--- src/rtl/branch_redirect_ctrl.sv ---
// Branch redirect controller: turns a resolved taken branch into a PC-load
// handshake plus a bounded IF/ID and ID/EX flush window, and counts accepted redirects.
module branch_redirect_ctrl #(
  parameter int ADDR_W       = 16,
  parameter int FLUSH_CYCLES = 2,
  parameter int CNT_W        = 8
) (
  input  logic              clk,
  input  logic              rest,
  input  logic              brTaken,
  input  logic [ADDR_W-1:0] br_target,
  input  logic              stall,
  input  logic              pc_ready,
  output logic              pc_load,
  output logic [ADDR_W-1:0] pc_load_addr,
  output logic              flush_ifid,
  output logic              flush_idex,
  output logic              redirect_busy,
  output logic [CNT_W-1:0]  taken_count
);

  typedef enum logic [1:0] {
    ST_IDLE     = 2'd0,
    ST_REDIRECT = 2'd1,
    ST_FLUSH    = 2'd2
  } state_t;

  localparam logic [3:0]       FLUSH_LOAD  = 4'(FLUSH_CYCLES - 1);
  localparam logic             MULTI_FLUSH = (FLUSH_CYCLES > 1);
  localparam logic [CNT_W-1:0] CNT_MAX     = {CNT_W{1'b1}};
  localparam logic [CNT_W-1:0] CNT_ONE     = CNT_W'(1);

  state_t            state_r;
  state_t            state_s;
  logic [3:0]        flush_cnt_r;
  logic [3:0]        flush_cnt_s;
  logic [ADDR_W-1:0] addr_s;
  logic [CNT_W-1:0]  count_s;

  // Next-state, flush-window counter, target latch and saturating branch count
  always_comb begin
    state_s     = state_r;
    flush_cnt_s = flush_cnt_r;
    addr_s      = pc_load_addr;
    count_s     = taken_count;
    case (state_r)
      ST_IDLE: begin
        if (brTaken && !stall) begin
          state_s = ST_REDIRECT;
          addr_s  = br_target;
          if (taken_count != CNT_MAX) begin
            count_s = taken_count + CNT_ONE;
          end else begin
            count_s = taken_count;
          end
        end else begin
          state_s = ST_IDLE;
        end
      end
      ST_REDIRECT: begin
        // pc_load_addr stays untouched here so the fetch side sees a stable request
        if (pc_load && pc_ready) begin
          if (MULTI_FLUSH) begin
            state_s     = ST_FLUSH;
            flush_cnt_s = FLUSH_LOAD;
          end else begin
            state_s     = ST_IDLE;
            flush_cnt_s = 4'd0;
          end
        end else begin
          state_s = ST_REDIRECT;
        end
      end
      ST_FLUSH: begin
        if (flush_cnt_r <= 4'd1) begin
          state_s     = ST_IDLE;
          flush_cnt_s = 4'd0;
        end else begin
          state_s     = ST_FLUSH;
          flush_cnt_s = flush_cnt_r - 4'd1;
        end
      end
      default: begin
        state_s     = ST_IDLE;
        flush_cnt_s = 4'd0;
      end
    endcase
  end

  // State and registered outputs; outputs are decoded from the next state so
  // they rise on the same edge that samples brTaken
  always_ff @(posedge clk) begin
    if (!rest) begin
      state_r       <= ST_IDLE;
      flush_cnt_r   <= 4'd0;
      pc_load       <= 1'b0;
      pc_load_addr  <= '0;
      flush_ifid    <= 1'b0;
      flush_idex    <= 1'b0;
      redirect_busy <= 1'b0;
      taken_count   <= '0;
    end else begin
      state_r       <= state_s;
      flush_cnt_r   <= flush_cnt_s;
      pc_load       <= (state_s == ST_REDIRECT);
      pc_load_addr  <= addr_s;
      flush_ifid    <= (state_s != ST_IDLE);
      flush_idex    <= (state_s != ST_IDLE);
      redirect_busy <= (state_s != ST_IDLE);
      taken_count   <= count_s;
    end
  end

endmodule

--- config.mk ---
export PLATFORM = ihp-sg13g2
export DESIGN_NAME = branch_redirect_ctrl
export DESIGN_NICKNAME = d
export VERILOG_FILES = /design/src/rtl/branch_redirect_ctrl.sv
export SDC_FILE = /design/constraint.sdc
export NUM_CORES = 1
export LEC_CHECK = 0
export BUFFER_PORTS_ARGS = -buffer_cell sg13g2_buf_2
export CORE_MARGIN = 25
export CORE_UTILIZATION = 35
export CTS_CLUSTER_SIZE = 8
export DETAILED_ROUTE_END_ITERATION = 12
export GPL_TIMING_DRIVEN = 0
export PLACE_DENSITY_LB_ADDON = 0.08
export SLEW_MARGIN = 0
export SYNTH_ARGS = -nofsm -noshare
export SYNTH_HDL_FRONTEND = slang
export SYNTH_SLANG_ARGS = --single-unit
--- constraint.sdc ---
create_clock -name clk -period 1.5 [get_ports clk]
set_input_delay 0.15 -clock clk [delete_from_list [all_inputs] [get_ports clk]]
set_output_delay 0.15 -clock clk [all_outputs]
set_load 0.01 [all_outputs]
==> flow_metrics.tcl, run 1 <==
set metrics [dict create \
    status "finished, final reports clean" \
    num-fill-cells 477 \
    largest_net_degree_at_the_start_of_global_routing 9 \
    achievable-frequency_mhz 770 \
    cts_max_level 3 \
    antenna_left 0 \
    clock-root-buffer "sg13g2_buf_4" \
    post_cts.repair.setup_buffers 0 \
    yosys_warnings 1 \
    synthTopCellsByCount "31 x sg13g2_dfrbpq_1, 27 x sg13g2_nand2_1, 11 x sg13g2_a21oi_1" \
    vdd.ir_drop.worst_mv 21.9 \
    finalWirelength_um 5740 \
    route.metal4.wl_um 7 \
    timing_hold_violations_final 0 \
    crit_path_start_kind "flip-flop" \
    clock-skew-final_ns 0.00704 \
    cts_tree "done" \
    slew-limit-headroom_pct 90.8 \
    routed.top_layer "Metal4" \
    fin_nets 277 \
    min_period_ns 1.30 \
    setup_violations 0 \
    synth_sequential_area_ratio_pct 54.7 \
    timing_max_transition_violations_final 0 \
    chipHeight_um 139 \
    p_sw_share_pct 16.7 \
    syn_avg_cell_area_um2 17.3 \
    synth_flop_cell "sg13g2_dfrbpq_1" \
    hold_class "in -> reg" \
    end_kind "flip-flop" \
    routed_via_density 4.88 \
    initial_core_util_pct 36.2 \
    yosysMostFrequentCell "sg13g2_dfrbpq_1" \
    cp.required_ns 1.59 \
    gp_congestion 0.504 \
    cell_internal_pwr_mw 1.44 \
    drive_above_1_share_pct 34.5 \
    area_growth_pct 30.1 \
    power.combinational.fraction_pct 8.1 \
    cts-buffers-inserted 9 \
    netlist-cell-type-count 29 \
    power.leakage_nw 268 \
    netlist_area_um2 2780 \
    critPathArrivalTime_ns 1.39 \
    drt_iter0_markers 75 \
    post-route-period-util_pct 86.5 \
    clk_pin_slew_worst_paths_ns 0.04 \
    fin_ws_ns 0.202 \
    drv_cap 0 \
    io_buffer_count 47 \
    wire_length_of_the_first_global_routing_pass_um 8760 \
    synth_cells 161 \
    vias 1244 \
    synth_area_leader_cell "sg13g2_dfrbpq_1" \
    post-synth-top-area-fraction_pct 54.7 \
    dpl.hpwl_um 4520 \
    i_o_pin_count 49 \
    worstSetupPathType "reg -> reg" \
    metal3WireLength_um 2580 \
    global_route.overflow_total 0 \
    tapcell.inserted 0 \
    routedLengthmetal2_um 3150 \
    power.share.sequential_pct 67.5 \
    grt_pass1_vias 1348 \
    drv_fanout 0 \
    clock_power_share_pct 24.3 \
    ys_seq_elements 31 \
    gr-usage-all-layers_pct 4.17 \
    cts-root-to-sink-buffers 2 \
    wire_per_inst_um 22.5 \
    std_cell_rows 23 \
    die_x_um 139 \
    pre_cts_ws_ns 0.0353 \
    rsz0062_at_grt "false" \
    worst_skew_pair.late_latency_ns 0.22 \
    antenna_cell_count 0 \
    worst-slew-pin-transition_ns 0.230 \
    synth_area_leaders "sg13g2_dfrbpq_1 55%, sg13g2_nand2_1 7.1%, sg13g2_a21oi_2 5.2%" \
    setup_total_negative_slack_ns 0 \
    p_per_area_nw_per_um2 478 \
    coreArea_um2 7680 \
    cts.sink_count 31 \
    design.die.area_um2 19300 \
    power_switching_mw 0.289 \
    antenna_violations_before_repair 0 \
    drt_pre_antenna_iters 3 \
    path_max_fanout 8 \
    drc 0 \
]
-- critical path, cell delays in order (launching register included) --
cell	delay, ns
sg13g2_dfrbpq_1	0.26
sg13g2_or2_1	0.12
sg13g2_buf_4	0.10
sg13g2_or2_1	0.09
sg13g2_buf_8	0.08
sg13g2_buf_2	0.12
sg13g2_buf_4	0.12
sg13g2_buf_2	0.13
sg13g2_nand2_1	0.09
sg13g2_a21oi_2	0.07
-- cells by family after synthesis --
group,after synthesis,share of synthesized area (%)
other cells,1,0.261
simple gates,80,25.9
mux,1,0.653
flops,31,54.7
buf+inv,14,5.09
compound gates,34,13.4
-- power groups by stage --
stage | sequential, mW | combinational, mW | clock, mW
2_1_floorplan | 1.18 | 0.0742 | 0
3_3_place_gp | 1.18 | 0.136 | 0
3_5_place_dp | 1.18 | 0.141 | 0
4_1_cts | 1.17 | 0.142 | 0.439
5_1_grt | 1.17 | 0.157 | 0.470
6_report | 1.17 | 0.140 | 0.420
-- cell type report --
cell class              instances  area, um2  share of cell area [%]
plain buffers                   9        114                    3.16
clock buffers                   9        131                    3.61
clock inverters                 1       5.44                   0.151
inverters                       5       27.2                   0.753
multi-input cells             115       1110                    30.7
flip-flops and latches         31       1520                    42.0
tie cells                      31        225                    6.22
repair buffers                 54        483                    13.4
-- final timing paths --
path	from	cells after the start	slack [ns]	to
setup / recovery	state_r[0]	9	0.20	pc_load_addr[12]
hold / removal	br_target[6]	3	0.09	pc_load_addr[6]
setup reg to reg	state_r[0]	9	0.20	pc_load_addr[12]
hold reg to reg	pc_load_addr[4]	2	0.30	pc_load_addr[4]
-- what timing repair did --
action                     4_1_cts  5_1_grt
hold buffers                     0        0
setup endpoints to repair        0        8
gates resized for setup          0        3
-- sequential cells by signal (all words and copies together), names as in the netlist --
signal / cells
state_r: 2
flush_cnt_r: 4
taken_count: 8
redirect_busy: 1
pc_load_addr: 16
-- metal layers --
| metal | up-vias | GRT usage, % |
|---|---|---|
| Metal1 | 721 | - |
| Metal2 | 521 | 10.2 |
| Metal3 | 2 | 6.84 |
| Metal4 | 0 | 0 |
| Metal5 | - | 0 |
-- stage by stage --
stage	power [mW]	instance area, um2	util, %	cells	hold slack, ns
2_1_floorplan	1.26	3000	-	191	0.249
3_3_place_gp	1.31	3420	44.6	238	0.287
6_report	1.73	3610	47.1	255	0.0938
4_1_cts	1.75	3610	47.0	255	0.0853
3_5_place_dp	1.32	3470	45.2	245	0.293
5_1_grt	1.79	3610	47.1	255	0.0731
-- placed cells by master (no fill, tap or decap), types with 2 or more instances in the layout --
| cell type | n |
|---|---|
| sg13g2_a21oi_1 | 11 |
| sg13g2_a21oi_2 | 10 |
| sg13g2_a22oi_1 | 3 |
| sg13g2_and2_1 | 2 |
| sg13g2_and3_1 | 2 |
| sg13g2_buf_1 | 8 |
| sg13g2_buf_2 | 51 |
| sg13g2_buf_4 | 11 |
| sg13g2_buf_8 | 2 |
| sg13g2_dfrbpq_1 | 31 |
| sg13g2_inv_1 | 6 |
| sg13g2_nand2_1 | 27 |
| sg13g2_nand2_2 | 10 |
| sg13g2_nand3_1 | 4 |
| sg13g2_nand4_1 | 2 |
| sg13g2_nor2_1 | 10 |
| sg13g2_nor2b_1 | 6 |
| sg13g2_nor3_1 | 7 |
| sg13g2_o21ai_1 | 9 |
| sg13g2_or2_1 | 4 |
| sg13g2_tiehi | 31 |
Note: power is estimated with default switching activity, not from simulation.
==> inputs of run 2 (changes only) <==
- HOLD_SLACK_MARGIN: unset -> 0.15
==> run 2 against run 1 <==
Effect of this change:
- final cell count grew 7.1%
- sequential power hardly changed
- utilization increased by 3.8 points
- sequential share of layout area fell by 3.2 points
- first-iteration DRC count shrank 6.7%
- flip-flop and latch count stayed put
- setup slack worse by 0.013 ns
- global-route usage increased by 0.12 points
- clock power about the same
- die area stayed put
- power is 1.8% higher
- critical path depth unchanged
- critical path type unchanged
- largest cell class unchanged
==> flow_metrics.tcl, run 2 (synthesis results as in run 1) <==
set metrics [dict create \
    clock-skew-final_ns 0.00656 \
    rsz0062_at_grt "false" \
    setup_total_negative_slack_ns 0 \
    slew-limit-headroom_pct 90.8 \
    register_name_with_the_most_flops "pc_load_addr" \
    cell_internal_pwr_mw 1.46 \
    power.share.sequential_pct 66.3 \
    design.die.area_um2 19300 \
    hold_class "in -> reg" \
    drt_iter0_markers 70 \
    dpl.hpwl_um 4520 \
    vdd.ir_drop.worst_mv 11.2 \
    drt_pre_antenna_iters 4 \
    gp_congestion 0.504 \
    end_kind "flip-flop" \
    cp.required_ns 1.59 \
    cts_max_level 3 \
    power.combinational.fraction_pct 9.7 \
    min_period_ns 1.31 \
    fin_nets 295 \
    power_switching_mw 0.295 \
    clock-root-buffer "sg13g2_buf_4" \
    num-fill-cells 456 \
    achievable-frequency_mhz 763 \
    cts-buffers-inserted 9 \
    hold_path_depth 4 \
    worst_r2r_endpoint "pc_load_addr[12]" \
    tapcell.inserted 0 \
    critPathArrivalTime_ns 1.40 \
    coreArea_um2 7680 \
    initial_core_util_pct 36.2 \
    regToRegStartpoint "state_r[0]" \
    timing_max_transition_violations_final 0 \
    hold_ws_ns 0.192 \
    worst-slew-pin-transition_ns 0.231 \
    gr-usage-all-layers_pct 4.30 \
    drc 0 \
    ff2ff_setup_slack_ns 0.19 \
    status "finished, final reports clean" \
    largestRegisters "pc_load_addr: 16 flops, taken_count: 8 flops, flush_cnt_r: 4 flops" \
    crit_path_start_kind "flip-flop" \
    finalWirelength_um 5980 \
    die_x_um 139 \
    antenna_cell_count 0 \
    antenna_left 0 \
    clk_pin_slew_worst_paths_ns 0.04 \
    rr_worst_depth 9 \
    global_route.overflow_total 0 \
    setup_violations 0 \
    drv_cap 0 \
    antenna_violations_before_repair 0 \
    hold_path.startpoint "stall" \
    placedCellCount 245 \
    clock_power_share_pct 24.0 \
    p_per_area_nw_per_um2 450 \
    routed_via_density 4.85 \
    most_common_cell_after_layout_fill_and_taps_aside "sg13g2_buf_2" \
    drv_fanout 0 \
    post-route-period-util_pct 87.4 \
    vias 1325 \
    wire_length_of_the_first_global_routing_pass_um 9070 \
    largest_net_degree_at_the_start_of_global_routing 9 \
    worstSetupPathType "reg -> reg" \
    drive_above_1_share_pct 32.2 \
    p_sw_share_pct 16.8 \
    most-common-layout-cells "51 x sg13g2_buf_2, 31 x sg13g2_dfrbpq_1, 31 x sg13g2_tiehi" \
    chipHeight_um 139 \
    largest_register_ffs 16 \
    wire_per_inst_um 21.9 \
    grt_pass1_vias 1406 \
    timing_hold_violations_final 0 \
    area_growth_pct 40.7 \
    cts.sink_count 31 \
    power.leakage_nw 257 \
    io_buffer_count 47 \
    fin_cells 273 \
    worst_skew_pair.late_latency_ns 0.22 \
    path_max_fanout 8 \
    hold-path-endpoint "state_r[0]" \
    std_cell_rows 23 \
    i_o_pin_count 49 \
    cts-root-to-sink-buffers 2 \
    cts_tree "done" \
]
==> run 2: how the worst max path moves through the flow <==
stage                          start          endpoint  slack, ns  cells after the start
after floorplan           state_r[0]  pc_load_addr[11]       0.55                      7
after global placement    state_r[0]   pc_load_addr[7]       0.44                      6
after detailed placement  state_r[0]  pc_load_addr[12]       0.04                      9
after CTS                 state_r[0]  pc_load_addr[12]       0.01                      9
after global routing      state_r[0]  pc_load_addr[10]       0.09                      9
final                     state_r[0]  pc_load_addr[12]       0.19                      9
==> run 2: layout make-up <==
cell class                      count  area [um2]  area share, %
Tie cell                           31         225           5.76
Clock inverter                      1        5.44          0.139
Timing Repair Buffer               72         777           19.9
Multi-Input combinational cell    115        1110           28.4
Sequential cell                    31        1520           38.9
Clock buffer                        9         131           3.34
Inverter                            5        27.2          0.696
Buffer                              9         114           2.92
==> run 2: critical path, cell delays in order, from the launching register on <==
cell             delay [ns]
sg13g2_dfrbpq_1        0.26
sg13g2_or2_1           0.12
sg13g2_buf_4           0.10
sg13g2_or2_1           0.09
sg13g2_buf_8           0.08
sg13g2_buf_2           0.12
sg13g2_buf_4           0.12
sg13g2_buf_2           0.13
sg13g2_nand2_1         0.09
sg13g2_a21oi_2         0.07
==> run 2: per-stage QoR <==
step           total power, mW  setup slack (ns)  utilization [%]  instance area, um2
6_report                  1.76             0.189             50.9                3910
5_1_grt                   1.83            0.0915             50.9                3910
4_1_cts                   1.78            0.0101             50.8                3900
3_5_place_dp              1.32            0.0353             45.2                3470
3_3_place_gp              1.31             0.438             44.6                3420
2_1_floorplan             1.26             0.547                -                3000
==> run 2: power by group through the flow <==
stage	registers, mW	clock network, mW	logic [mW]
2_1_floorplan	1.18	0	0.0742
3_3_place_gp	1.18	0	0.136
3_5_place_dp	1.18	0	0.141
4_1_cts	1.17	0.439	0.171
5_1_grt	1.17	0.472	0.188
6_report	1.17	0.422	0.170
==> run 2: what timing repair did <==
item                                    in CTS  in global routing
endpoints found under the setup margin       0                  8
hold endpoints to repair                    18                  0
resized for setup                            0                  3
hold buffers                                18                  0
setup buffers                                0                  0
==> run 2: layer usage <==
metal / vias up / routed length, um / part of all wire, % / global-route usage [%]
Metal4: 0 / 16 / 0.27 / 0
Metal3: 6 / 2580 / 43 / 6.74
Metal5: - / 0 / 0 / 0
Metal1: 758 / - / - / -
Metal2: 561 / 3380 / 57 / 10.9
==> inputs of run 3 (changes only) <==
- CORE_UTILIZATION: 35 -> 52
- REMOVE_ABC_BUFFERS: unset -> 1
- TNS_END_PERCENT: unset -> 20
==> run 3 against run 2 <==
Effect of this change:
- sequential share of layout area increased by 0.92 points
- power decreased by 0.91%
- setup slack improved by 0.048 ns
- worst hold slack got worse by 0.0092 ns
- largest power group unchanged
- via count increased by 3.4%
- critical path type unchanged
- highest routed layer unchanged
==> flow_metrics.tcl, run 3 (synthesis results as in run 1) <==
set metrics [dict create \
    status "finished, final reports clean" \
    drive_above_1_share_pct 30.1 \
    largest_register_ffs 16 \
    hold_class "in -> reg" \
    cts_max_level 3 \
    worstSetupPathType "reg -> reg" \
    dpl.hpwl_um 4560 \
    critical-path-top-cell-by-count "sg13g2_buf_1" \
    p_per_area_nw_per_um2 456 \
    worst_path_largest_cell_delay_ns 0.25 \
    drv_fanout 0 \
    drt_pre_antenna_iters 4 \
    design.die.area_um2 15200 \
    gp_congestion 0.517 \
    fin_ws_ns 0.237 \
    timing_max_transition_violations_final 0 \
    area_growth_pct 37.4 \
    wire_per_inst_um 22.7 \
    drc 0 \
    achievable-frequency_mhz 792 \
    cts_tree "done" \
    chipHeight_um 123 \
    power.leakage_nw 93.7 \
    vdd.ir_drop.worst_mv 6.19 \
    antenna_violations_before_repair 0 \
    cts.repair.resized 0 \
    worst_skew_pair.late_latency_ns 0.22 \
    initial_core_util_pct 56.3 \
    setup_total_negative_slack_ns 0 \
    gr-usage-all-layers_pct 5.64 \
    tapcell.inserted 0 \
    drt_iter0_markers 97 \
    largest_net_degree_at_the_start_of_global_routing 9 \
    rsz0062_at_grt "false" \
    most_common_cell_after_layout_fill_and_taps_aside "sg13g2_buf_2" \
    largestRegisters "pc_load_addr: 16 flops, taken_count: 8 flops, flush_cnt_r: 4 flops" \
    std_cell_rows 18 \
    antenna_left 0 \
    post-route-period-util_pct 84.2 \
    slew-limit-headroom_pct 90.3 \
    routed_via_density 5.09 \
    timing_hold_violations_final 0 \
    fin_nets 291 \
    coreArea_um2 4930 \
    end_kind "flip-flop" \
    clock-root-buffer "sg13g2_buf_4" \
    cts-root-to-sink-buffers 2 \
    drv_cap 0 \
    global_route.overflow_total 0 \
    critPathArrivalTime_ns 1.35 \
    wire_length_of_the_first_global_routing_pass_um 9480 \
    path_max_fanout 8 \
    most-common-layout-cells "48 x sg13g2_buf_2, 31 x sg13g2_dfrbpq_1, 31 x sg13g2_tiehi" \
    pre_cts_ws_ns 0.246 \
    register_name_with_the_most_flops "pc_load_addr" \
    min_period_ns 1.26 \
    critical-path-slowest-cell "sg13g2_buf_1" \
    cts-buffers-inserted 9 \
    finalWirelength_um 6100 \
    worst-slew-pin-transition_ns 0.242 \
    clk_pin_slew_worst_paths_ns 0.04 \
    vias 1370 \
    i_o_pin_count 49 \
    grt_pass1_vias 1446 \
    antenna_cell_count 0 \
    path_cells "or2_1 -> nor2_2 -> buf_1 -> buf_1 -> a21oi_1 -> nor3_1" \
    cts.sink_count 31 \
    design_power_total_mw 1.74 \
    setup_violations 0 \
    crit_path_start_kind "flip-flop" \
    clock-skew-final_ns 0.00456 \
    io_buffer_count 48 \
    die_x_um 123 \
    cp.required_ns 1.58 \
]
-- run 3: cell types whose count changed in the layout (fill, tap and decap cells not counted), sizes merged --
cell,delta
dlygate4sd3,-1
buf,-3
-- run 3: worst paths after layout --
check,start,cells past startpoint,slack (ns),to
worst max-delay path,state_r[0],6,0.24,taken_count[2]
worst min-delay path,stall,4,0.18,state_r[0]
worst max register to register,state_r[0],6,0.24,taken_count[2]
worst min register to register,pc_load_addr[4],2,0.31,pc_load_addr[4]
-- run 3: what timing repair did --
| action | in CTS | in global routing |
|---|---|---|
| setup buffers | 0 | 0 |
| hold buffers | 17 | 0 |
| hold endpoints to repair | 17 | 0 |
-- run 3: power breakdown --
part / internal, mW / switching [mW]
registers: 1.15 / 0.0133
logic: 0.0772 / 0.0807
clock network: 0.221 / 0.197
total: 1.45 / 0.291
-- run 3: layer usage --
metal	GRT usage [%]	routed length [um]	share of wire, %	up-vias
Metal2	15.4	3630	59	609
Metal4	0	90	1.5	0
Metal3	8.01	2380	39	18
Metal5	0	0	0	-
Metal1	-	-	-	743
-- run 3: final cells by class --
| class | count | area [um2] |
|---|---|---|
| sequential | 31 | 1520 |
| clock buffer | 9 | 131 |
| multi-input combinational | 115 | 1110 |
| tie | 31 | 225 |
| timing repair buffer | 77 | 800 |
| fill | 217 | 1110 |
| clock inverter | 1 | 5.44 |
| inverter | 5 | 27.2 |
-- run 3: worst max-delay path, delay by kind of cell (launching register included) --
kind	cells	cell delay, ns
buffers and inverters	2	0.39
AND/OR/NAND/NOR	3	0.37
flip-flops	1	0.24
AO/OA/AOI/OAI	1	0.13
-- run 3: metrics by stage --
| step | hold slack, ns | instances | util, % | cell area [um2] |
|---|---|---|---|---|
| 6_report | 0.183 | 269 | 77.4 | 3820 |
| 5_1_grt | 0.177 | 269 | 77.4 | 3820 |
| 3_3_place_gp | 0.286 | 230 | 67.3 | 3320 |
| 3_5_place_dp | 0.293 | 242 | 69.0 | 3400 |
| 2_1_floorplan | 0.237 | 182 | - | 2880 |
| 4_1_cts | 0.178 | 269 | 77.4 | 3820 |
